This design was run with modified .lib files in place of the original ASAP7 PDK's. Gate delays, capacitances and power were changed (see the excerpt below), so these are not the results of the original ASAP7. The PDK's .lef, .gds and wire RC files are unchanged.

$ cat src/rtl/sa_feeder_pkg.sv
// Shared types and sizing helpers for the systolic-array operand feeder.
package sa_feeder_pkg;

    typedef enum logic [1:0] {
        ST_IDLE   = 2'd0,
        ST_STREAM = 2'd1,
        ST_WAIT   = 2'd2
    } state_e;

    function automatic int max3(input int a, input int b, input int c);
        int m;
        m = (a > b) ? a : b;
        return (m > c) ? m : c;
    endfunction

    // Index width for row/column addresses, never below one bit.
    function automatic int iw_f(input int m, input int k, input int n);
        int w;
        w = $clog2(max3(m, k, n));
        return (w < 1) ? 1 : w;
    endfunction

    // Counter width covering both the beat index and the drain count.
    function automatic int cw_f(input int m, input int k, input int n, input int drain);
        int w;
        int wd;
        w  = $clog2(k + m + n - 1);
        wd = $clog2(drain + 1);
        if (wd > w) w = wd;
        return (w < 1) ? 1 : w;
    endfunction

endpackage

$ cat src/rtl/sa_operand_feeder_if.sv
// Write port and skewed operand stream of the feeder, bundled for one connection.
interface sa_operand_feeder_if #(
    parameter int M          = 4,
    parameter int K          = 4,
    parameter int N          = 4,
    parameter int DATA_WIDTH = 8
);
    import sa_feeder_pkg::*;

    localparam int IW = iw_f(M, K, N);

    logic                         wr_en;
    logic                         wr_sel;
    logic [IW-1:0]                wr_row;
    logic [IW-1:0]                wr_col;
    logic signed [DATA_WIDTH-1:0] wr_data;
    logic                         wr_drop;
    logic                         start;
    logic                         busy;
    logic                         done;
    logic                         acc_clr;
    logic [M*DATA_WIDTH-1:0]      a_out;
    logic [M-1:0]                 a_vld;
    logic [N*DATA_WIDTH-1:0]      b_out;
    logic [N-1:0]                 b_vld;

    modport master (
        output wr_en, wr_sel, wr_row, wr_col, wr_data, start,
        input  wr_drop, busy, done, acc_clr, a_out, a_vld, b_out, b_vld
    );

    modport slave (
        input  wr_en, wr_sel, wr_row, wr_col, wr_data, start,
        output wr_drop, busy, done, acc_clr, a_out, a_vld, b_out, b_vld
    );

endinterface

$ cat src/rtl/sa_operand_bank.sv
// Operand register file: one range-checked write port, combinational indexed reads
// that see a same-cycle write (write-first).
module sa_operand_bank
    import sa_feeder_pkg::*;
#(
    parameter int ROWS = 4,
    parameter int COLS = 4,
    parameter int DW   = 8,
    parameter int IW   = 2,
    parameter int NRD  = 4
) (
    input  logic                     clk,
    input  logic                     reset,
    input  logic                     wr_en,
    input  logic [IW-1:0]            wr_row,
    input  logic [IW-1:0]            wr_col,
    input  logic signed [DW-1:0]     wr_data,
    output logic                     wr_ok,
    input  logic [NRD-1:0][IW-1:0]   rd_row,
    input  logic [NRD-1:0][IW-1:0]   rd_col,
    output logic [NRD-1:0][DW-1:0]   rd_data
);

    logic signed [DW-1:0] mem_q [ROWS][COLS];
    logic signed [DW-1:0] mem_d [ROWS][COLS];
    logic                 we;

    assign wr_ok = (int'(wr_row) < ROWS) && (int'(wr_col) < COLS);
    assign we    = wr_en && wr_ok;

    always_comb begin
        mem_d = mem_q;
        for (int r = 0; r < ROWS; r++) begin
            for (int c = 0; c < COLS; c++) begin
                if (we && (wr_row == IW'(r)) && (wr_col == IW'(c))) mem_d[r][c] = wr_data;
            end
        end
    end

    // Reads come from mem_d so a write and a start in the same cycle stream the new value.
    always_comb begin
        rd_data = '0;
        for (int p = 0; p < NRD; p++) begin
            for (int r = 0; r < ROWS; r++) begin
                for (int c = 0; c < COLS; c++) begin
                    if ((rd_row[p] == IW'(r)) && (rd_col[p] == IW'(c))) rd_data[p] = mem_d[r][c];
                end
            end
        end
    end

    always_ff @(posedge clk) begin
        if (reset) begin
            for (int r = 0; r < ROWS; r++) begin
                for (int c = 0; c < COLS; c++) begin
                    mem_q[r][c] <= '0;
                end
            end
        end else begin
            mem_q <= mem_d;
        end
    end

endmodule

$ cat src/rtl/sa_operand_feeder.sv
// Buffers A (MxK) and B (KxN) and streams them as diagonally skewed wavefronts
// into an output-stationary systolic array; done marks C = A*B in the accumulators.
module sa_operand_feeder
    import sa_feeder_pkg::*;
#(
    parameter int M          = 4,
    parameter int K          = 4,
    parameter int N          = 4,
    parameter int DATA_WIDTH = 8,
    parameter int DRAIN_CYC  = 1
) (
    input  logic                 clk,
    input  logic                 reset,
    sa_operand_feeder_if.slave   bus
);

    localparam int IW = iw_f(M, K, N);
    localparam int CW = cw_f(M, K, N, DRAIN_CYC);
    localparam int T  = K + M + N - 2;
    localparam logic [CW-1:0] LAST_BEAT  = CW'(T - 1);
    localparam logic [CW-1:0] LAST_DRAIN = CW'(DRAIN_CYC - 1);

    state_e                          state_q, state_d;
    logic [CW-1:0]                   cnt_q, cnt_d;
    logic                            busy_q, busy_d;
    logic                            done_q, done_d;
    logic                            acc_clr_q, acc_clr_d;
    logic                            drop_q, drop_d;
    logic [M-1:0][DATA_WIDTH-1:0]    a_out_q, a_out_d;
    logic [M-1:0]                    a_vld_q, a_vld_d;
    logic [N-1:0][DATA_WIDTH-1:0]    b_out_q, b_out_d;
    logic [N-1:0]                    b_vld_q, b_vld_d;

    logic                            beat_en;
    logic [CW-1:0]                   beat;
    logic                            idle, a_ok, b_ok, a_we, b_we;
    logic [M-1:0][IW-1:0]            a_rd_row, a_rd_col;
    logic [N-1:0][IW-1:0]            b_rd_row, b_rd_col;
    logic [M-1:0][DATA_WIDTH-1:0]    a_rd;
    logic [N-1:0][DATA_WIDTH-1:0]    b_rd;

    assign idle = (state_q == ST_IDLE);
    assign a_we = bus.wr_en && idle && !bus.wr_sel;
    assign b_we = bus.wr_en && idle &&  bus.wr_sel;

    sa_operand_bank #(.ROWS(M), .COLS(K), .DW(DATA_WIDTH), .IW(IW), .NRD(M)) u_bank_a (
        .clk     (clk),
        .reset   (reset),
        .wr_en   (a_we),
        .wr_row  (bus.wr_row),
        .wr_col  (bus.wr_col),
        .wr_data (bus.wr_data),
        .wr_ok   (a_ok),
        .rd_row  (a_rd_row),
        .rd_col  (a_rd_col),
        .rd_data (a_rd)
    );

    sa_operand_bank #(.ROWS(K), .COLS(N), .DW(DATA_WIDTH), .IW(IW), .NRD(N)) u_bank_b (
        .clk     (clk),
        .reset   (reset),
        .wr_en   (b_we),
        .wr_row  (bus.wr_row),
        .wr_col  (bus.wr_col),
        .wr_data (bus.wr_data),
        .wr_ok   (b_ok),
        .rd_row  (b_rd_row),
        .rd_col  (b_rd_col),
        .rd_data (b_rd)
    );

    // beat/beat_en name the beat that will be on the outputs after this edge.
    always_comb begin
        state_d   = state_q;
        cnt_d     = cnt_q;
        busy_d    = busy_q;
        done_d    = 1'b0;
        acc_clr_d = 1'b0;
        beat_en   = 1'b0;
        beat      = '0;
        drop_d    = bus.wr_en && !(idle && (bus.wr_sel ? b_ok : a_ok));
        case (state_q)
            ST_IDLE: begin
                if (bus.start) begin
                    state_d   = ST_STREAM;
                    cnt_d     = '0;
                    busy_d    = 1'b1;
                    acc_clr_d = 1'b1;
                    beat_en   = 1'b1;
                end
            end
            ST_STREAM: begin
                if (cnt_q == LAST_BEAT) begin
                    state_d = ST_WAIT;
                    cnt_d   = '0;
                end else begin
                    cnt_d   = cnt_q + 1'b1;
                    beat_en = 1'b1;
                    beat    = cnt_q + 1'b1;
                end
            end
            ST_WAIT: begin
                if (cnt_q == LAST_DRAIN) begin
                    state_d = ST_IDLE;
                    cnt_d   = '0;
                    busy_d  = 1'b0;
                    done_d  = 1'b1;
                end else begin
                    cnt_d = cnt_q + 1'b1;
                end
            end
            default: state_d = ST_IDLE;
        endcase
    end

    // Skew: row i of A and column j of B lag the wavefront by i and j beats.
    always_comb begin
        int d;
        d        = 0;
        a_rd_row = '0;
        a_rd_col = '0;
        a_vld_d  = '0;
        b_rd_row = '0;
        b_rd_col = '0;
        b_vld_d  = '0;
        for (int i = 0; i < M; i++) begin
            d = int'(beat) - i;
            a_rd_row[i] = IW'(i);
            if (beat_en && (d >= 0) && (d < K)) begin
                a_vld_d[i]  = 1'b1;
                a_rd_col[i] = IW'(d);
            end
        end
        for (int j = 0; j < N; j++) begin
            d = int'(beat) - j;
            b_rd_col[j] = IW'(j);
            if (beat_en && (d >= 0) && (d < K)) begin
                b_vld_d[j]  = 1'b1;
                b_rd_row[j] = IW'(d);
            end
        end
    end

    always_comb begin
        a_out_d = '0;
        b_out_d = '0;
        for (int i = 0; i < M; i++) if (a_vld_d[i]) a_out_d[i] = a_rd[i];
        for (int j = 0; j < N; j++) if (b_vld_d[j]) b_out_d[j] = b_rd[j];
    end

    always_ff @(posedge clk) begin
        if (reset) begin
            state_q   <= ST_IDLE;
            cnt_q     <= '0;
            busy_q    <= 1'b0;
            done_q    <= 1'b0;
            acc_clr_q <= 1'b0;
            drop_q    <= 1'b0;
            a_out_q   <= '0;
            a_vld_q   <= '0;
            b_out_q   <= '0;
            b_vld_q   <= '0;
        end else begin
            state_q   <= state_d;
            cnt_q     <= cnt_d;
            busy_q    <= busy_d;
            done_q    <= done_d;
            acc_clr_q <= acc_clr_d;
            drop_q    <= drop_d;
            a_out_q   <= a_out_d;
            a_vld_q   <= a_vld_d;
            b_out_q   <= b_out_d;
            b_vld_q   <= b_vld_d;
        end
    end

    assign bus.wr_drop = drop_q;
    assign bus.busy    = busy_q;
    assign bus.done    = done_q;
    assign bus.acc_clr = acc_clr_q;
    assign bus.a_out   = a_out_q;
    assign bus.a_vld   = a_vld_q;
    assign bus.b_out   = b_out_q;
    assign bus.b_vld   = b_vld_q;

endmodule

$ cat src/flat_wrapper.sv
// flat-port wrapper written by rule: the top's interface ports become plain ports
module sa_operand_feeder_flat import sa_feeder_pkg::*;
#(
    parameter int M          = 4,
    parameter int K          = 4,
    parameter int N          = 4,
    parameter int DATA_WIDTH = 8,
    parameter int DRAIN_CYC  = 1
)
  (clk, reset, bus_wr_en, bus_wr_sel, bus_wr_row, bus_wr_col, bus_wr_data, bus_start, bus_wr_drop, bus_busy, bus_done, bus_acc_clr, bus_a_out, bus_a_vld, bus_b_out, bus_b_vld);
  sa_operand_feeder_if #(.M(M), .K(K), .N(N), .DATA_WIDTH(DATA_WIDTH)) bus_i ();
  input  logic clk;
  input  logic reset;
  input wire logic [$bits(bus_i.wr_en)-1:0] bus_wr_en;
  input wire logic [$bits(bus_i.wr_sel)-1:0] bus_wr_sel;
  input wire logic [$bits(bus_i.wr_row)-1:0] bus_wr_row;
  input wire logic [$bits(bus_i.wr_col)-1:0] bus_wr_col;
  input wire logic [$bits(bus_i.wr_data)-1:0] bus_wr_data;
  input wire logic [$bits(bus_i.start)-1:0] bus_start;
  output wire logic [$bits(bus_i.wr_drop)-1:0] bus_wr_drop;
  output wire logic [$bits(bus_i.busy)-1:0] bus_busy;
  output wire logic [$bits(bus_i.done)-1:0] bus_done;
  output wire logic [$bits(bus_i.acc_clr)-1:0] bus_acc_clr;
  output wire logic [$bits(bus_i.a_out)-1:0] bus_a_out;
  output wire logic [$bits(bus_i.a_vld)-1:0] bus_a_vld;
  output wire logic [$bits(bus_i.b_out)-1:0] bus_b_out;
  output wire logic [$bits(bus_i.b_vld)-1:0] bus_b_vld;
  assign bus_i.wr_en = bus_wr_en;
  assign bus_i.wr_sel = bus_wr_sel;
  assign bus_i.wr_row = bus_wr_row;
  assign bus_i.wr_col = bus_wr_col;
  assign bus_i.wr_data = bus_wr_data;
  assign bus_i.start = bus_start;
  assign bus_wr_drop = bus_i.wr_drop;
  assign bus_busy = bus_i.busy;
  assign bus_done = bus_i.done;
  assign bus_acc_clr = bus_i.acc_clr;
  assign bus_a_out = bus_i.a_out;
  assign bus_a_vld = bus_i.a_vld;
  assign bus_b_out = bus_i.b_out;
  assign bus_b_vld = bus_i.b_vld;
  sa_operand_feeder #(.M(M), .K(K), .N(N), .DATA_WIDTH(DATA_WIDTH), .DRAIN_CYC(DRAIN_CYC)) u_core (.clk(clk), .reset(reset), .bus(bus_i));
endmodule
$ cat config.mk
export PLATFORM = asap7
export DESIGN_NAME = sa_operand_feeder_flat
export DESIGN_NICKNAME = d
export VERILOG_FILES = /design/src/rtl/sa_feeder_pkg.sv /design/src/rtl/sa_operand_feeder_if.sv /design/src/rtl/sa_operand_bank.sv /design/src/rtl/sa_operand_feeder.sv /design/src/flat_wrapper.sv
export SDC_FILE = /design/constraint.sdc
export NUM_CORES = 1
export LEC_CHECK = 0
export ABC_AREA = 0
export BC_NLDM_LIB_FILES = /design/modified/asap7sc7p5t_AO_RVT_FF_nldm_211120.lib /design/modified/asap7sc7p5t_INVBUF_RVT_FF_nldm_220122.lib /design/modified/asap7sc7p5t_OA_RVT_FF_nldm_211120.lib /design/modified/asap7sc7p5t_SIMPLE_RVT_FF_nldm_211120.lib /design/modified/asap7sc7p5t_SEQ_RVT_FF_nldm_220123.lib
export BUFFER_PORTS_ARGS = -buffer_cell BUFx4_ASAP7_75t_R
export CORE_MARGIN = 1
export CORE_UTILIZATION = 56
export CORNER = BC
export DETAILED_ROUTE_END_ITERATION = 8
export MAX_ROUTING_LAYER = M5
export PLACE_DENSITY = 0.74
export SYNTH_ARGS = -nofsm -noshare
export SYNTH_HDL_FRONTEND = slang
export SYNTH_SLANG_ARGS = --single-unit
$ cat constraint.sdc
# times in ps, capacitances in fF
create_clock -name clk -period 320 [get_ports clk]
set_input_delay 16 -clock clk [delete_from_list [all_inputs] [get_ports clk]]
set_output_delay 16 -clock clk [all_outputs]
set_load 1 [all_outputs]
$ cat asap7_excerpts/config.mk
# Excerpt of asap7/config.mk
# A value set with ?= is a default, which the design's own settings replace.
export DONT_USE_CELLS          = *x1p*_ASAP7* *xp*_ASAP7*
export DONT_USE_CELLS          += SDF* ICG*
export MIN_ROUTING_LAYER       ?= M2
export MIN_CLK_ROUTING_LAYER   ?= M4
export MAX_ROUTING_LAYER       ?= M7
$ cat asap7_excerpts/tech.lef
# Excerpt of asap7/lef/asap7_tech_1x_201209.lef
LAYER M1
  TYPE ROUTING ;
  DIRECTION VERTICAL ;
  PITCH 0.036 ;
  WIDTH 0.018 ;
END M1
LAYER M2
  TYPE ROUTING ;
  DIRECTION HORIZONTAL ;
  WIDTH 0.018 ;
  PITCH 0.045 0.036 ;
END M2
LAYER M3
  TYPE ROUTING ;
  DIRECTION VERTICAL ;
  PITCH 0.036 ;
  WIDTH 0.018 ;
END M3
LAYER M4
  TYPE ROUTING ;
  DIRECTION HORIZONTAL ;
  PITCH 0.048 ;
  WIDTH 0.024 ;
END M4
LAYER M5
  TYPE ROUTING ;
  DIRECTION VERTICAL ;
  PITCH 0.048 ;
  WIDTH 0.024 ;
END M5
LAYER M6
  TYPE ROUTING ;
  DIRECTION HORIZONTAL ;
  PITCH 0.064 ;
  WIDTH 0.032 ;
END M6
LAYER M7
  TYPE ROUTING ;
  DIRECTION VERTICAL ;
  PITCH 0.064 ;
  WIDTH 0.032 ;
  TYPE ROUTING ;
  DIRECTION VERTICAL ;
END M7
# Excerpt of asap7/lef/asap7sc7p5t_28_R_1x_220121a.lef
SITE asap7sc7p5t
  CLASS CORE ;
  SIZE 0.054 BY 0.270 ;
END asap7sc7p5t
$ cat asap7_excerpts/setRC.tcl
# Excerpt of asap7/setRC.tcl
# kohm/um and fF/um, for estimates until the routed wires are extracted.
set_layer_rc -layer M2 -resistance 4.62311E-02 -capacitance 1.84542E-01
set_layer_rc -layer M3 -resistance 3.63251E-02 -capacitance 1.53955E-01
set_layer_rc -layer M4 -resistance 2.03083E-02 -capacitance 1.89434E-01
set_layer_rc -layer M5 -resistance 1.93005E-02 -capacitance 1.71593E-01
set_layer_rc -layer M6 -resistance 1.18619E-02 -capacitance 1.76146E-01
set_layer_rc -layer M7 -resistance 1.25311E-02 -capacitance 1.47030E-01
set_wire_rc -signal -resistance 3.23151E-02 -capacitance 1.73323E-01
set_wire_rc -clock -resistance 5.13971E-02 -capacitance 1.44549E-01
$ cat asap7_excerpts/modified/cells.lib
/* modified .lib (not the original values) */
/* Excerpt of the modified library that the flow read. It holds, for a selection of cell families,
   the type with the most instances after synthesis of run 1. It also covers part of the worst setup
   path after layout of run 1. Some of that path's arcs have their delay table, with only the index
   points near the path's slews and loads. Where several tables fit an arc's edges, the slowest sets
   its delay; tables that set no delay on this path are left out. Further tables are examples, with
   their first few index points only. Units and nominal conditions, the same in each file, are given
   once. Everything else is left out. */
/* /design/modified/asap7sc7p5t_AO_RVT_FF_nldm_211120.lib (modified) */
library (asap7sc7p5t_AO_RVT_FF_nldm_211120) {
  delay_model : table_lookup;
  capacitive_load_unit (1,ff);
  leakage_power_unit : "1pW";
  time_unit : "1ps";
  voltage_unit : "1V";
  input_threshold_pct_fall : 50;
  input_threshold_pct_rise : 50;
  nom_voltage : 0.77;
  output_threshold_pct_fall : 50;
  output_threshold_pct_rise : 50;
  slew_lower_threshold_pct_fall : 10;
  slew_lower_threshold_pct_rise : 10;
  slew_upper_threshold_pct_fall : 90;
  slew_upper_threshold_pct_rise : 90;
  lu_table_template (delay_template_7x7_x1) {
    variable_1 : input_net_transition;
    variable_2 : total_output_net_capacitance;
  }
  cell (AO21x1_ASAP7_75t_R) {
    area : 0.08748;
    leakage_power () {
      value : 81.1949;
    }
    pin (Y) {
      direction : output;
      function : "(A1 * A2) + (B)";
      timing () {
        related_pin : "A1";
        timing_sense : positive_unate;
        timing_type : combinational;
        cell_rise (delay_template_7x7_x1) {
          index_1 ("5, 10, 20");
          index_2 ("0.72, 1.44");
          values ( \
            "12.4286, 14.7214", \
            "13.3135, 15.6101", \
            "14.7787, 17.1173" \
          );
        }
      }
    }
    pin (A1) {
      direction : input;
      capacitance : 0.483606;
    }
    pin (A2) {
      direction : input;
      capacitance : 0.494655;
    }
    pin (B) {
      direction : input;
      capacitance : 0.494881;
    }
  }
}
/* /design/modified/asap7sc7p5t_INVBUF_RVT_FF_nldm_220122.lib (modified) */
library (asap7sc7p5t_INVBUF_RVT_FF_nldm_211120) {
  lu_table_template (delay_template_7x7_x1) {
    variable_1 : input_net_transition;
    variable_2 : total_output_net_capacitance;
  }
  power_lut_template (power_template_7x7_x1) {
    variable_1 : input_transition_time;
    variable_2 : total_output_net_capacitance;
  }
  cell (BUFx2_ASAP7_75t_R) {
    area : 0.0729;
    leakage_power () {
      value : 97.416;
    }
    pin (Y) {
      direction : output;
      function : "A";
      internal_power () {
        related_pin : "A";
        rise_power (power_template_7x7_x1) {
          index_1 ("5, 10");
          index_2 ("1.44, 2.88, 5.76");
          values ( \
            "0.254597, 0.266216, 0.278547", \
            "0.246976, 0.257093, 0.268833" \
          );
        }
      }
    }
    pin (A) {
      direction : input;
      capacitance : 0.507797;
    }
  }
  cell (BUFx6f_ASAP7_75t_R) {
    area : 0.1458;
    pin (Y) {
      direction : output;
      function : "A";
      timing () {
        related_pin : "A";
        timing_sense : positive_unate;
        timing_type : combinational;
        cell_rise (delay_template_7x7_x1) {
          index_1 ("10, 20, 40");
          index_2 ("11.52, 23.04");
          values ( \
            "21.0023, 27.5279", \
            "24.1089, 30.674", \
            "28.4581, 35.0209" \
          );
        }
      }
    }
    pin (A) {
      direction : input;
      capacitance : 1.17318;
    }
  }
  cell (INVx1_ASAP7_75t_R) {
    area : 0.04374;
    leakage_power () {
      value : 61.3185;
    }
    pin (Y) {
      direction : output;
      function : "!A";
    }
    pin (A) {
      direction : input;
      capacitance : 0.758925;
    }
  }
  cell (INVx2_ASAP7_75t_R) {
    area : 0.05832;
    pin (Y) {
      direction : output;
      function : "!A";
      timing () {
        related_pin : "A";
        timing_sense : negative_unate;
        timing_type : combinational;
        cell_rise (delay_template_7x7_x1) {
          index_1 ("40, 80");
          index_2 ("2.88, 5.76");
          values ( \
            "27.3605, 38.723", \
            "36.9005, 52.0326" \
          );
        }
      }
    }
    pin (A) {
      direction : input;
      capacitance : 1.4657;
    }
  }
}
/* /design/modified/asap7sc7p5t_OA_RVT_FF_nldm_211120.lib (modified) */
library (asap7sc7p5t_OA_RVT_FF_nldm_211120) {
  lu_table_template (delay_template_7x7_x1) {
    variable_1 : input_net_transition;
    variable_2 : total_output_net_capacitance;
  }
  power_lut_template (power_template_7x7_x1) {
    variable_1 : input_transition_time;
    variable_2 : total_output_net_capacitance;
  }
  cell (OA211x2_ASAP7_75t_R) {
    area : 0.11664;
    leakage_power () {
      value : 193.371;
    }
    pin (Y) {
      direction : output;
      function : "(A1 * B * C) + (A2 * B * C)";
      timing () {
        related_pin : "B";
        timing_sense : positive_unate;
        timing_type : combinational;
        when : "(A1 * !A2 * C)";
        cell_rise (delay_template_7x7_x1) {
          index_1 ("20, 40, 80");
          index_2 ("1.44, 2.88, 5.76");
          values ( \
            "37.9493, 42.6615, 50.4922", \
            "43.428, 48.1804, 56.1144", \
            "51.1239, 56.0349, 64.061" \
          );
        }
      }
      internal_power () {
        related_pin : "C";
        when : "(!A1 * A2 * B)";
        rise_power (power_template_7x7_x1) {
          index_1 ("5, 10, 20");
          index_2 ("1.44, 2.88, 5.76");
          values ( \
            "0.210428, 0.215929, 0.224396", \
            "0.208476, 0.213791, 0.222331", \
            "0.206054, 0.210544, 0.213163" \
          );
        }
      }
    }
    pin (A1) {
      direction : input;
      capacitance : 0.427521;
    }
    pin (A2) {
      direction : input;
      capacitance : 0.450631;
    }
    pin (B) {
      direction : input;
      capacitance : 0.345243;
    }
    pin (C) {
      direction : input;
      capacitance : 0.353336;
    }
  }
  cell (OA31x2_ASAP7_75t_R) {
    area : 0.2187;
    pin (Y) {
      direction : output;
      function : "(A1 * B1) + (A2 * B1) + (A3 * B1)";
      timing () {
        related_pin : "A2";
        timing_sense : positive_unate;
        timing_type : combinational;
        cell_rise (delay_template_7x7_x1) {
          index_1 ("5, 10, 20, 40");
          index_2 ("1.44, 2.88, 5.76");
          values ( \
            "31.9485, 36.4265, 43.9285", \
            "34.0418, 38.5402, 46.0569", \
            "38.8957, 43.337, 50.8433", \
            "47.0019, 51.5245, 59.0864" \
          );
        }
      }
    }
    pin (A1) {
      direction : input;
      capacitance : 0.771719;
    }
    pin (A2) {
      direction : input;
      capacitance : 0.775121;
    }
    pin (A3) {
      direction : input;
      capacitance : 0.915365;
    }
    pin (B1) {
      direction : input;
      capacitance : 0.43937;
    }
  }
}
/* /design/modified/asap7sc7p5t_SIMPLE_RVT_FF_nldm_211120.lib (modified) */
library (asap7sc7p5t_SIMPLE_RVT_FF_nldm_250407) {
  lu_table_template (delay_template_7x7) {
    variable_1 : input_net_transition;
    variable_2 : total_output_net_capacitance;
  }
  cell (AND2x2_ASAP7_75t_R) {
    area : 0.08748;
    cell_leakage_power : 94.1312;
    leakage_power () {
      value : 94.1312;
    }
    pin (Y) {
      direction : output;
      function : "(A * B)";
    }
    pin (A) {
      direction : input;
      capacitance : 0.542906;
    }
    pin (B) {
      direction : input;
      capacitance : 0.553931;
    }
  }
  cell (AND4x2_ASAP7_75t_R) {
    area : 0.11664;
    pin (Y) {
      direction : output;
      function : "(A * B * C * D)";
      timing () {
        related_pin : "B";
        timing_sense : positive_unate;
        timing_type : combinational;
        cell_rise (delay_template_7x7) {
          index_1 ("40, 80, 160");
          index_2 ("2.88, 5.76");
          values ( \
            "53.3783, 61.5519", \
            "61.9896, 70.264", \
            "74.9769, 83.4229" \
          );
        }
      }
    }
    pin (A) {
      direction : input;
      capacitance : 0.630574;
    }
    pin (B) {
      direction : input;
      capacitance : 0.589096;
    }
    pin (C) {
      direction : input;
      capacitance : 0.586912;
    }
    pin (D) {
      direction : input;
      capacitance : 0.603934;
    }
  }
  cell (NAND2x1_ASAP7_75t_R) {
    area : 0.08748;
    cell_leakage_power : 140.204;
    leakage_power () {
      value : 140.204;
    }
    pin (Y) {
      direction : output;
      function : "(!A) + (!B)";
      timing () {
        related_pin : "A";
        timing_sense : negative_unate;
        timing_type : combinational;
        cell_rise (delay_template_7x7) {
          index_1 ("5, 10, 20");
          index_2 ("0.72, 1.44, 2.88");
          values ( \
            "8.06514, 10.1475, 14.1953", \
            "9.76974, 11.8645, 15.9399", \
            "12.7861, 15.2785, 19.5146" \
          );
        }
      }
    }
    pin (A) {
      direction : input;
      capacitance : 0.992662;
    }
    pin (B) {
      direction : input;
      capacitance : 0.994106;
    }
  }
  cell (NOR2x1_ASAP7_75t_R) {
    area : 0.08748;
    cell_leakage_power : 83.9474;
    leakage_power () {
      value : 83.9474;
    }
    pin (Y) {
      direction : output;
      function : "(!A * !B)";
      timing () {
        related_pin : "A";
        timing_sense : negative_unate;
        timing_type : combinational;
        cell_rise (delay_template_7x7) {
          index_1 ("5, 10");
          index_2 ("0.72, 1.44, 2.88");
          values ( \
            "8.23732, 10.5307, 15.0163", \
            "9.71692, 12.0835, 16.5916" \
          );
        }
      }
    }
    pin (A) {
      direction : input;
      capacitance : 1.02407;
    }
    pin (B) {
      direction : input;
      capacitance : 1.03794;
    }
  }
  cell (OR3x1_ASAP7_75t_R) {
    area : 0.08748;
    cell_leakage_power : 122.315;
    leakage_power () {
      value : 122.315;
    }
    pin (Y) {
      direction : output;
      function : "(A) + (B) + (C)";
      timing () {
        related_pin : "A";
        timing_sense : positive_unate;
        timing_type : combinational;
        cell_rise (delay_template_7x7) {
          index_1 ("5, 10, 20");
          index_2 ("0.72, 1.44, 2.88");
          values ( \
            "9.98553, 12.0661, 15.9658", \
            "11.3922, 13.4754, 17.3826", \
            "13.3136, 15.4268, 19.3875" \
          );
        }
      }
    }
    pin (A) {
      direction : input;
      capacitance : 0.594862;
    }
    pin (B) {
      direction : input;
      capacitance : 0.558;
    }
    pin (C) {
      direction : input;
      capacitance : 0.588104;
    }
  }
  cell (XNOR2x2_ASAP7_75t_R) {
    area : 0.16038;
    cell_leakage_power : 179.063;
    leakage_power () {
      value : 179.063;
    }
    pin (Y) {
      direction : output;
      function : "(A * B) + (!A * !B)";
      timing () {
        related_pin : "A";
        timing_sense : non_unate;
        timing_type : combinational;
        cell_rise (delay_template_7x7) {
          index_1 ("5, 10, 20");
          index_2 ("1.44, 2.88");
          values ( \
            "21.3574, 23.6928", \
            "22.5474, 24.8884", \
            "24.6303, 26.9683" \
          );
        }
      }
    }
    pin (A) {
      direction : input;
      capacitance : 0.81168;
    }
    pin (B) {
      direction : input;
      capacitance : 0.760755;
    }
  }
}
/* /design/modified/asap7sc7p5t_SEQ_RVT_FF_nldm_220123.lib (modified) */
library (asap7sc7p5t_SEQ_RVT_FF_nldm_220123) {
  lu_table_template (delay_template_7x7) {
    variable_1 : input_net_transition;
    variable_2 : total_output_net_capacitance;
  }
  power_lut_template (passive_power_template_7x1) {
    variable_1 : input_transition_time;
  }
  cell (DFFHQNx1_ASAP7_75t_R) {
    area : 0.2916;
    leakage_power () {
      value : 182.345;
    }
    pin (QN) {
      direction : output;
      function : "IQN";
      timing () {
        related_pin : "CLK";
        timing_sense : non_unate;
        timing_type : rising_edge;
        cell_fall (delay_template_7x7) {
          index_1 ("5, 10, 20");
          index_2 ("1.44, 2.88, 5.76");
          values ( \
            "45.0941, 52.3725, 63.5361", \
            "47.0195, 54.2997, 65.462", \
            "50.4417, 57.7142, 68.8802" \
          );
        }
      }
    }
    pin (CLK) {
      direction : input;
      capacitance : 0.417608;
      internal_power () {
        when : "(!D * !QN)";
        fall_power (passive_power_template_7x1) {
          index_1 ("5, 10");
          values ( \
            "1.1241, 1.11503" \
          );
        }
      }
    }
    pin (D) {
      direction : input;
      capacitance : 0.49708;
    }
    ff (IQN,IQNN) {
      clocked_on : "CLK";
      next_state : "!D";
    }
  }
}
The following results are with the modified .lib, not the original.
# Cells and area after synthesis of run 1, for the excerpt's cell types
synth_cells_by_type:
  columns: ["cell_type", "count", "area_um2"]
  rows:
  - ["DFFHQNx1", 334, 97.394]
  - ["BUFx2", 271, 19.756]
  - ["OA211x2", 226, 26.361]
  - ["NAND2x1", 199, 17.409]
  - ["INVx1", 128, 5.599]
  - ["AND2x2", 96, 8.398]
  - ["AO21x1", 71, 6.211]
  - ["OR3x1", 59, 5.161]
  - ["NOR2x1", 47, 4.112]
  - ["OA31x2", 6, 1.312]
  - ["INVx2", 6, 0.350]
  - ["BUFx6f", 5, 0.729]
  - ["XNOR2x2", 2, 0.321]
  - ["AND4x2", 1, 0.117]
  - ["types not in the excerpt (23)", 354, 37.587]
  - ["total", 1805, 230.816]

# Worst setup path after layout of run 1, arc by arc
# With extracted wires. A load is pins plus wire; the timer also models wire resistance, so a delay can differ from the table's value at that load.
layout_launch:
  path_type: "reg-to-reg"
  launch_clk_at_ps: 87.6
layout_arcs:
  columns: ["cell_type", "arc", "edge_in_out", "wire_delay_in_ps", "input_transition_ps", "fanout", "load_cap_fF", "arc_delay_ps", "t_out_ps"]
  rows:
  - ["DFFHQNx1", "CLK->QN", "rise->fall", 0.0, 12.7, 5, 4.69, 62.1, 149.7]
  - ["INVx2", "A->Y", "fall->rise", 0.3, 44.1, 5, 3.89, 32.3, 182.3]
  - ["AND4x2", "B->Y", "rise->rise", 0.3, 40.9, 5, 4.68, 58.5, 241.1]
  - ["AND3x1", "C->Y", "rise->rise", 0.3, 35.1, 1, 1.33, 34.2, 275.6]
  - ["BUFx6f", "A->Y", "rise->rise", 0.2, 19.8, 33, 22.33, 27.2, 302.9]
  - ["OA211x2", "B->Y", "rise->rise", 7.2, 40.5, 1, 0.88, 41.7, 351.7]
  - ["OA31x2", "A2->Y", "rise->rise", 0.1, 16.4, 1, 0.77, 35.1, 386.9]
layout_capture:
  t_arrival_ps: 386.9
  t_required_ps: 394.3
  slack_ps: 7.3

The following results are with the modified .lib, not the original.
==> qor.txt, run 1 <==
Top-count cell post-synth: DFFHQNx1
# IOs: 93
Die H: 22.30 µm
Chip width: 22.30 µm
F_max: 3198 MHz
Routed via count: 15.49k
Clock-pin transition on the worst setup and hold timing paths: 13 ps
Post-place instance area: 228.7 µm²
Syn Area/Cell: 0.1279 µm²
Synth area leaders: DFFHQNx1 42%, OA211x2 11%, BUFx2 8.6%, NAND2x1 7.5%, OA21x2 4.4%
Leak pwr: 0.2283 µW
#FFs+latches synth: 334
Max-slew violation count: 0
CTS tree: built
M3 GRT Util: 21.03%
Seq/Total Area, Yosys: 42.20%
Post-synth top flop: DFFHQNx1
Outcome: complete, no violations
Tmin final: 312.7 ps
Top post-synthesis cells by count: 334 x DFFHQNx1, 271 x BUFx2, 226 x OA211x2
Most Crowded Layer GR: M2
Total wire length: 4600 µm
Clock Tree Root: BUFx4
Hold path start: bus_wr_col[0]
Vias in the first global route: 13.71k
Post-synth cell types: 37
Sinks on Clock Net: 334
Crit path DAT: 387 ps
ANT cells: 0
Port bufs: 92
Worst r2r src: u_core.state_q[0]$_SDFFE_PP0P_
Async SR Flop Fraction: 0%
Final Skew: 6.319 ps
Largest net degree at the start of global routing: 45
Final Cell Area: 240.4 µm²
Fraction of layout cells with a size suffix above 1: 41.29%
Die ar.: 497.4 µm²
GRT Util Overall: 14.16%
Crit-path leading delay family: simple AND/OR/NAND/NOR gates
Element type at the critical path end: flop
Antenna Nets Post-Route: 0
DP HPWL: 2860 µm
Max FO, Critical Path: 33
Synth warnings: 1
Starting Density: 57.05%
Pin slew with the least headroom to its limit: 138.1 ps
WL per Instance: 2.422 µm
Core Util, Final: 59.42%
Critical path launch point type: flop
WP data required: 394 ps
Clk buf depth: 3
CTS H-tree lvls: 2
Post-Syn Instances: 1805
Core area: 404.6 µm²
Area share of the largest cell type after synthesis: 42.20%
P&R area growth vs syn: 4.150%
Setup Crit Path Kind: flop to flop
Final Hold Viols: 0
Total power: 4054 µW
Placed Instances: 1810
Critical-path cell list: INVx2 -> AND4x2 -> AND3x1 -> BUFx6f -> OA211x2 -> OA31x2
Fin cells: 1899
Grt ovf: 0
Fill count: 2080
Critical path's slowest cell: DFFHQNx1
Worst skew pair latency: 89 ps
Crit path buffers/inverters: 2
Tcrit/Tclk final: 97.71%
Crit-path max cell delay: 62 ps
Vias per cell: 8.157
Synthesized area: 230.8 µm²
Max-cap viol count: 0
DR pass1 iterations: 4
Hold WC Path Type: primary input to flop
Fin nets: 1744
Pwr Density: 16860 nW/µm²
Global placement routability congestion: 0.6327
Setup crit start: u_core.state_q[0]$_SDFFE_PP0P_
Max VDD drop: 5.883 mV
Syn nets: 1822
Starting DRC count in detailed routing: 409
M2 Track Usage GR: 27.70%
First-pass GRT wire length: 7163 µm
Std-Cell Rows: 74
Hold_ws: 4.679 ps
GR Layer Usage M4: 2.147%
Synth area leader: DFFHQNx1
Number of buffers created by CTS: 40
Count of final setup violators: 0
Rel. slew slack: 56.85%
Post-route DRC: 0
==> metrics by stage <==
step	TNS, ps	setup slack, ps
floorplan	0	20.90
global placement	-0.1621	-0.1621
finish	0	7.332
CTS	0	3.771
detailed placement	0	0.4790
global route	-0.6625	-0.6625
==> routing by layer <==
metal | vias up | routed length [µm]
M1 | 5898 | -
M2 | 8515 | 1875
M3 | 965 | 2164
M4 | 112 | 464
M5 | 0 | 96
M6 | 0 | 0
M7 | - | 0
==> power by group <==
group          switching, µW  internal, µW
clock network            478           865
logic                    136          99.0
registers               9.32          2470
==> what timing repair did <==
action / 4_1_cts / 5_1_grt
hold buffers: 22 / 0
gates resized for setup: 0 / 3
hold endpoints to repair: 83 / 0
setup buffers: 0 / 1
endpoints found under the setup margin: 0 / 24
==> worst register-to-register path: stages, from the launching register on <==
cell,delay (ps)
DFFHQNx1,62
INVx2,33
AND4x2,59
AND3x1,34
BUFx6f,27
OA211x2,49
OA31x2,35
==> worst paths after layout <==
kind	end	slack (ps)	depth (start not counted)
setup / recovery	u_core.bus.a_out[17]$_SDFF_PP0_	7	6
hold reg to reg	u_core.u_bank_a.mem_q[55]$_SDFF_PP0_	54	2
setup reg to reg	u_core.bus.a_out[17]$_SDFF_PP0_	7	6
hold / removal	u_core.u_bank_a.mem_q[84]$_SDFF_PP0_	5	3
==> state kept, by name (all words and copies together), names as in the netlist, 2 cells and up <==
register and count:
u_core.bus.a_out 32, u_core.bus.b_out 32, u_core.bus.b_vld 4, u_core.cnt_q 4, u_core.state_q 2, u_core.u_bank_a.mem_q 128, u_core.u_bank_b.mem_q 128
==> cell type report <==
class	instances	area, µm²	area share, %
Clock inverter	1	0.07290	0.03033
Inverter	134	5.978	2.487
Multi-Input combinational cell	1033	104.6	43.50
Clock buffer	65	9.842	4.094
Sequential cell	334	97.39	40.51
Timing Repair Buffer	184	18.23	7.581
Tap cell	148	4.316	1.795
==> logic make-up after synthesis <==
group                     count (synthesis)  share of synthesized area, %
DFF                                     334                         42.20
buffers and inverters                   438                         12.54
xor gates and xnor gates                  4                        0.2843
and+or+nand+nor                         543                         21.24
AOI/OAI and AO/OA                       486                         23.74
==> cells in the final DEF, fill, tap and decap left out, types with 9 or more instances in the layout <==
cell	synthesis	layout
AND2x2	96	95
AND3x1	66	66
AND4x1	11	10
AO21x1	71	71
AO221x1	14	14
AO32x1	31	31
AOI21x1	9	9
BUFx2	271	34
BUFx3	26	51
BUFx4	0	97
BUFx6f	5	19
BUFx8	0	47
DFFHQNx1	334	334
INVx1	128	127
NAND2x1	199	199
NOR2x1	47	47
OA211x2	226	226
OA21x2	99	99
OAI21x1	10	10
OAI22x1	18	18
OR2x2	27	27
OR3x1	59	59
OR4x1	20	19
No activity file was read; power rests on OpenSTA's default activity.
==> run 2: changes to the inputs <==
Settings changed: PLACE_DENSITY 0.74 to 0.73, SYNTH_HIERARCHICAL set to 1, SYNTH_MINIMUM_KEEP_SIZE set to 0.
The following results are with the modified .lib, not the original.
==> qor.txt, run 2 <==
Outcome: finished, violations left
Violated checks: negative setup slack
Final Cell Area: 448.0 µm²
Number of buffers created by CTS: 20
Port bufs: 92
Post-place instance area: 390.8 µm²
Syn Area/Cell: 0.1203 µm²
P_int: 3587 µW
Critical-path cell list: BUFx6f -> AND3x4 -> AO211x2 -> AND3x1 -> AND2x4 -> BUFx6f -> INVx5 -> AND3x4 -> AO33x2 -> OR4x1 -> OA21x2 -> OR3x1 -> AO221x1 -> AND2x4
Max-slew violation count: 0
Rel. slew slack: 12.31%
RSZ-0062 raised after global routing: true
Sequential fraction of design power: 55.5%
Fill count: 2583
Tcrit/Tclk final: 132.1%
Total power: 4446 µW
Max VDD drop: 4.612 mV
Starting DRC count in detailed routing: 1511
Synthesized area: 331.8 µm²
Total wire length: 13360 µm
Top-count cell post-synth: AND2x2
Area share of the largest cell type after synthesis: 29.36%
Global placement routability congestion: 0.8169
Net Sw Frac: 19.32%
Core area: 583.9 µm²
Grt ovf: 0
Post-Syn Instances: 2758
Tmin final: 422.8 ps
Final WS setup: -102.8 ps
Top post-synthesis cells by count: 394 x AND2x2, 334 x DFFHQNx1, 243 x AO21x1
Clock Tree Root: BUFx8
Vias per cell: 9.478
Pwr Density: 9924 nW/µm²
Chip width: 26.34 µm
Crit-path max cell delay: 66 ps
Fraction of layout cells with a size suffix above 1: 52.64%
Commonest non-fill, non-tap cell in the layout: BUFx3
Synth area leaders: DFFHQNx1 29%, AND2x2 10%, AO21x1 6.4%, AO221x1 5.8%, AO32x1 5.3%
DR pass1 iterations: 6
Crit path DAT: 503 ps
Hold WC Path Type: primary input to flop
Critical path's slowest cell: DFFHQNx2
#FFs+latches synth: 334
First-pass GRT wire length: 18350 µm
Psw: 858.7 µW
Pin slew with the least headroom to its limit: 280.6 ps
P&R area growth vs syn: 35.04%
CTS tree: built
Async SR Flop Fraction: 0%
Crit path buffers/inverters: 3
Final Hold Viols: 0
WP data required: 400 ps
ANT cells: 0
Critical path launch point type: flop
Routed via count: 35.81k
Post-synth cell types: 46
Post-synth top flop: DFFHQNx1
Final Skew: 8.185 ps
Std-Cell Rows: 89
GRT Util Overall: 27.75%
Post-route DRC: 0
# IOs: 93
Commonest cells after routing, fill and taps aside: 672 x BUFx3, 332 x DFFHQNx1, 248 x AND2x2
Regs by FF count: u_core/u_bank_a/mem_q: 128 flops, u_core/u_bank_b/mem_q: 128 flops
Clock-pin transition on the worst setup and hold timing paths: 15 ps
Count of final setup violators: 220
Synth warnings: 35
WL per Instance: 3.537 µm
Element type at the critical path end: flop
Combinational share of power: 14.3%
Antenna Nets Post-Route: 0
Leak pwr: 0.4835 µW
Starting Density: 56.81%
Fin nets: 3604
Vias in the first global route: 30.07k
Setup Crit Path Kind: flop to flop
Setup TNS Final: -9290 ps
CTS H-tree lvls: 1
Largest net degree at the start of global routing: 71
Core Util, Final: 76.72%
F_max: 2365 MHz
DP HPWL: 9570 µm
Die ar.: 693.7 µm²
Max-cap viol count: 0
Die H: 26.34 µm
Crit-path leading delay family: simple AND/OR/NAND/NOR gates
Seq/Total Area, Yosys: 29.36%
Worst skew pair latency: 87 ps
Clk pwr share: 30.2%
Max FO, Critical Path: 8
Synth area leader: DFFHQNx1
Hold_ws: 7.513 ps
Sinks on Clock Net: 334
Clk buf depth: 3
run 2: cell types whose count changed after synthesis, sizes merged, moves of 109 or more:
cell and change:
BUF -109, AO21 +172, AO221 +119, AND2 +318, OA211 -195, AO32 +121
run 2: worst paths after layout:
kind / start / endpoint / slack (ps) / depth (start not counted)
setup / recovery: u_core/state_q[0]$_SDFFE_PP0P_ / u_core/bus.a_out[3]$_SDFF_PP0_ / -103 / 14
hold / removal: bus_wr_data[7] / u_core/u_bank_b/mem_q[119]$_SDFF_PP0_ / 8 / 5
setup reg to reg: u_core/state_q[0]$_SDFFE_PP0P_ / u_core/bus.a_out[3]$_SDFF_PP0_ / -103 / 14
hold reg to reg: u_core/u_bank_b/mem_q[71]$_SDFF_PP0_ / u_core/u_bank_b/mem_q[71]$_SDFF_PP0_ / 66 / 2
run 2: cell type report:
class | count | area, µm² | area share (%)
flip-flops and latches | 334 | 97.42 | 21.75
inverters | 193 | 9.317 | 2.080
tie cells | 24 | 1.050 | 0.2343
well taps | 178 | 5.190 | 1.159
multi-input cells | 2033 | 226.6 | 50.58
clock buffers | 28 | 8.019 | 1.790
clock inverters | 7 | 0.4957 | 0.1107
repair buffers | 981 | 99.90 | 22.30
run 2: cell families (layout without fill, tap and decap cells):
kind of cell	Yosys count	after routing	share of synthesized area (%)
other	4	24	0.05274
AO/OA/AOI/OAI	918	918	32.14
buffers and inverters	388	1209	7.353
XOR/XNOR	2	2	0.09669
AND/OR/NAND/NOR	1112	1113	31.00
flip-flops	334	334	29.36
run 2: power groups by stage:
| stage | Clock, µW | Sequential, µW | Combinational (µW) |
|---|---|---|---|
| 2_1_floorplan | 0 | 2550 | 360 |
| 3_3_place_gp | 0 | 2550 | 498 |
| 3_5_place_dp | 0 | 2550 | 501 |
| 4_1_cts | 1330 | 2470 | 564 |
| 5_1_grt | 1370 | 2470 | 636 |
| 6_report | 1340 | 2470 | 635 |
run 2: tightest hold or removal path: cells and delay by family:
family / cells / cell delay [ps]
simple gates: 2 / 36
buf+inv: 3 / 53
run 2: timing repair:
action | CTS | global route
hold endpoints to repair | 21 | 0
cloned | 10 | 1
setup buffers | 171 | 146
setup endpoints to repair | 259 | 250
pin swaps | 112 | 102
resized for setup | 300 | 172
hold buffers | 11 | 0
run 2: per-layer routing:
metal  GRT usage (%)  wire length, µm  vias to the layer above  share of wire (%)
M3             45.87             6397                     4927                 48
M5             8.051             1114                        0                8.3
M1                 -                -                    11860                  -
M7                 -                0                        -                  0
M6                 -                0                        0                  0
M2             42.95             3384                    17820                 25
M4             6.702             2464                     1195                 18
run 2: per-stage QoR:
step                      setup slack, ps  std cells
final                              -102.8       3778
after detailed placement           -105.9       3441
after floorplan                    -124.2       2778
after CTS                          -98.59       3665
after global routing               -103.1       3778
after global placement             -102.4       3441
==> run 3: changes to the inputs <==
Settings changed: ABC_AREA 0 to 1, REMOVE_ABC_BUFFERS set to 1, SLEW_MARGIN set to 0.
The following results are with the modified .lib, not the original.
==> qor.txt, run 3 <==
Largest net degree at the start of global routing: 72
Starting Density: 56.42%
Setup crit end: u_core/bus.b_out[10]$_SDFF_PP0_
Post-Syn Instances: 3220
DP HPWL: 9468 µm
Total wire length: 13390 µm
Fin nets: 4277
Setup Crit Path Kind: flop to flop
Critical path's slowest cell: DFFHQNx1
Psw: 907.6 µW
Grt ovf: 0
Pwr Density: 8821 nW/µm²
Max-slew violation count: 0
Crit-path max cell delay: 56 ps
Routed wl M3: 6851 µm
Vias in the first global route: 30.23k
Chip width: 27.77 µm
P_int: 3560 µW
Routed via count: 35.75k
Tmin final: 432.3 ps
RSZ-0062 raised after global routing: true
Starting DRC count in detailed routing: 688
Top-count cell post-synth: NAND2x1
Count of final setup violators: 268
Commonest cells after routing, fill and taps aside: 776 x BUFx3, 441 x NAND2x1, 417 x NOR2x1
Critical-path cell list: BUFx3 -> NOR2x2 -> NAND2x1 -> XOR2x2 -> AOI21x1 -> BUFx6f -> AOI21x1 -> INVx2 -> NOR2x2 -> INVx2 -> BUFx3 -> AND3x1 -> BUFx3 -> AO21x1 -> NOR3x1 -> NAND2x1 -> AOI21x1 -> NAND3x1 -> INVx2 -> NOR2x1
P&R area growth vs syn: 36.18%
Seq/Total Area, Yosys: 26.18%
Fill count: 2755
Final WS setup: -112.3 ps
Clk pwr share: 29.9%
Area share of the largest cell type after synthesis: 26.18%
Rel. slew slack: 31.99%
Wire length on M2: 3844 µm
Std-Cell Rows: 95
GRT Util Overall: 24.42%
Async SR Flop Fraction: 0%
Final Skew: 5.714 ps
Clock-pin transition on the worst setup and hold timing paths: 17 ps
Max-cap viol count: 0
Synth area leaders: DFFHQNx1 26%, NAND2x1 12%, NOR2x1 11%, AND2x2 6.5%, AOI21x1 5.5%
Top post-synthesis cells by count: 515 x NAND2x1, 462 x NOR2x1, 372 x INVx1
Setup crit start: u_core/cnt_q[1]$_SDFFE_PP0P_
Final Hold Viols: 0
ANT cells: 0
Post-synth top flop: DFFHQNx1
First-pass GRT wire length: 17660 µm
Worst reg2reg setup slack: -112 ps
Synth area leader: DFFHQNx1
Max VDD drop: 6.311 mV
Vias per cell: 7.925
Fraction of layout cells with a size suffix above 1: 45.00%
Antenna Nets Post-Route: 0
Die H: 27.77 µm
Synthesized area: 372.0 µm²
Worst r2r src: u_core/cnt_q[1]$_SDFFE_PP0P_
Net Sw Frac: 20.31%
WP data required: 387 ps
# IOs: 93
Regs by FF count: u_core/u_bank_a/mem_q: 128 flops, u_core/u_bank_b/mem_q: 128 flops
Global placement routability congestion: 0.7797
Violated checks: negative setup slack
Synth warnings: 35
WL per Instance: 2.969 µm
Sinks on Clock Net: 334
Core area: 659.3 µm²
CTS H-tree lvls: 1
Clock Tree Root: BUFx8
Tcrit/Tclk final: 135.1%
Pin slew with the least headroom to its limit: 217.6 ps
FF/Latch Area: 97.42 µm²
Post-route DRC: 0
Worst skew pair latency: 86 ps
Outcome: finished, violations left
Core Util, Final: 76.84%
Critical path launch point type: flop
Combinational share of power: 14.9%
Area of the multi-input gates: 256.5 µm²
Port bufs: 92
Hold WC Path Type: primary input to flop
R2R cell count: 20
Max FO, Critical Path: 5
#FFs+latches synth: 334
Placed Instances: 4072
Sequential fraction of design power: 55.2%
Syn Area/Cell: 0.1155 µm²
Crit path DAT: 499 ps
Hold_ws: 3.451 ps
DR pass1 iterations: 4
FF-to-FF End: u_core/bus.b_out[10]$_SDFF_PP0_
Commonest non-fill, non-tap cell in the layout: BUFx3
Element type at the critical path end: flop
WL M4: 1918 µm
Number of buffers created by CTS: 20
Fin cells: 4511
Leak pwr: 0.5543 µW
Die ar.: 771.4 µm²
Clk buf depth: 3
CTS tree: built
F_max: 2313 MHz
Post-synth cell types: 47
## run 3: cell count changes after synthesis, moves of 49 or more
cell	previous run	this run
NAND2x1	167	515
AOI221x1	2	74
NOR2x1	146	462
AO221x1	133	13
AO21x1	243	179
AND3x1	139	50
OR3x1	52	3
AND2x2	394	275
AO32x1	152	62
OR5x1	50	1
NAND3x1	1	83
INVx1	184	372
AOI21x1	30	177
BUFx2	163	113
## run 3: worst min path at each step
| stage | startpoint | endpoint | slack, ps | depth (start not counted) |
|---|---|---|---|---|
| after floorplan | reset | u_core/cnt_q[0]$_SDFFE_PP0P_ | 8 | 1 |
| after global placement | reset | u_core/cnt_q[3]$_SDFFE_PP0P_ | 41 | 2 |
| after detailed placement | reset | u_core/cnt_q[3]$_SDFFE_PP0P_ | 42 | 2 |
| after CTS | bus_wr_row[1] | u_core/u_bank_b/mem_q[87]$_SDFF_PP0_ | 0.8 | 5 |
| after global routing | bus_wr_data[4] | u_core/u_bank_a/mem_q[44]$_SDFF_PP0_ | 2 | 5 |
| final | bus_wr_data[4] | u_core/u_bank_a/mem_q[44]$_SDFF_PP0_ | 3 | 5 |
## run 3: layer usage
metal  vias up  part of all wire (%)  GRT usage (%)
M2       18880                    29          38.77
M7           -                     0              -
M1       12580                     -              -
M3        3702                    51          40.59
M5           0                   5.8          6.929
M6           0                     0              -
M4         587                    14          4.703
## run 3: per-stage QoR
stage | area (µm²) | setup slack [ps] | total power (µW) | setup TNS [ps]
after CTS | 467.2 | -104.1 | 4357 | -8806
after global routing | 506.6 | -119.4 | 4503 | -12330
after floorplan | 360.6 | -175.9 | 2841 | -12513
final | 506.6 | -112.3 | 4469 | -10684
after global placement | 434.9 | -119.5 | 3055 | -10341
after detailed placement | 434.9 | -122.9 | 3059 | -11047
## run 3: kinds of logic (layout without fill, tap and decap cells)
group | after synthesis | count (layout) | share of synthesized area, %
other | 4 | 55 | 0.04703
buffers and inverters | 570 | 1568 | 8.771
and+or+nand+nor | 1485 | 1489 | 37.59
DFF | 334 | 334 | 26.18
xor gates and xnor gates | 4 | 4 | 0.1724
AOI/OAI and AO/OA | 823 | 823 | 27.24
## run 3: what timing repair did
action,4_1_cts,5_1_grt
resized for setup,312,385
setup buffers,122,300
pin swaps,146,173
cloned,9,4
endpoints found under the hold margin,23,0
hold buffers,12,0
setup endpoints to repair,266,296
## run 3: power groups by stage
stage | clock network, µW | logic [µW] | registers (µW)
5_1_grt | 1360 | 675 | 2460
2_1_floorplan | 0 | 290 | 2550
6_report | 1340 | 666 | 2470
3_3_place_gp | 0 | 504 | 2550
4_1_cts | 1320 | 568 | 2470
3_5_place_dp | 0 | 507 | 2550
## run 3: cell type report
type | count | share of cell area [%]
Sequential cell | 334 | 19.23
Tie cell | 55 | 0.4749
Clock buffer | 31 | 1.603
Tap cell | 238 | 1.370
Inverter | 412 | 4.239
Clock inverter | 4 | 0.04893
Timing Repair Buffer | 1121 | 22.41
Multi-Input combinational cell | 2316 | 50.62
## run 3: worst max-delay path, delay by kind of cell (launching register included)
kind / cells / cell delay [ps]
compound gates: 4 / 57
simple gates: 8 / 131
buf+inv: 7 / 139
xor+xnor: 1 / 26
flops: 1 / 56
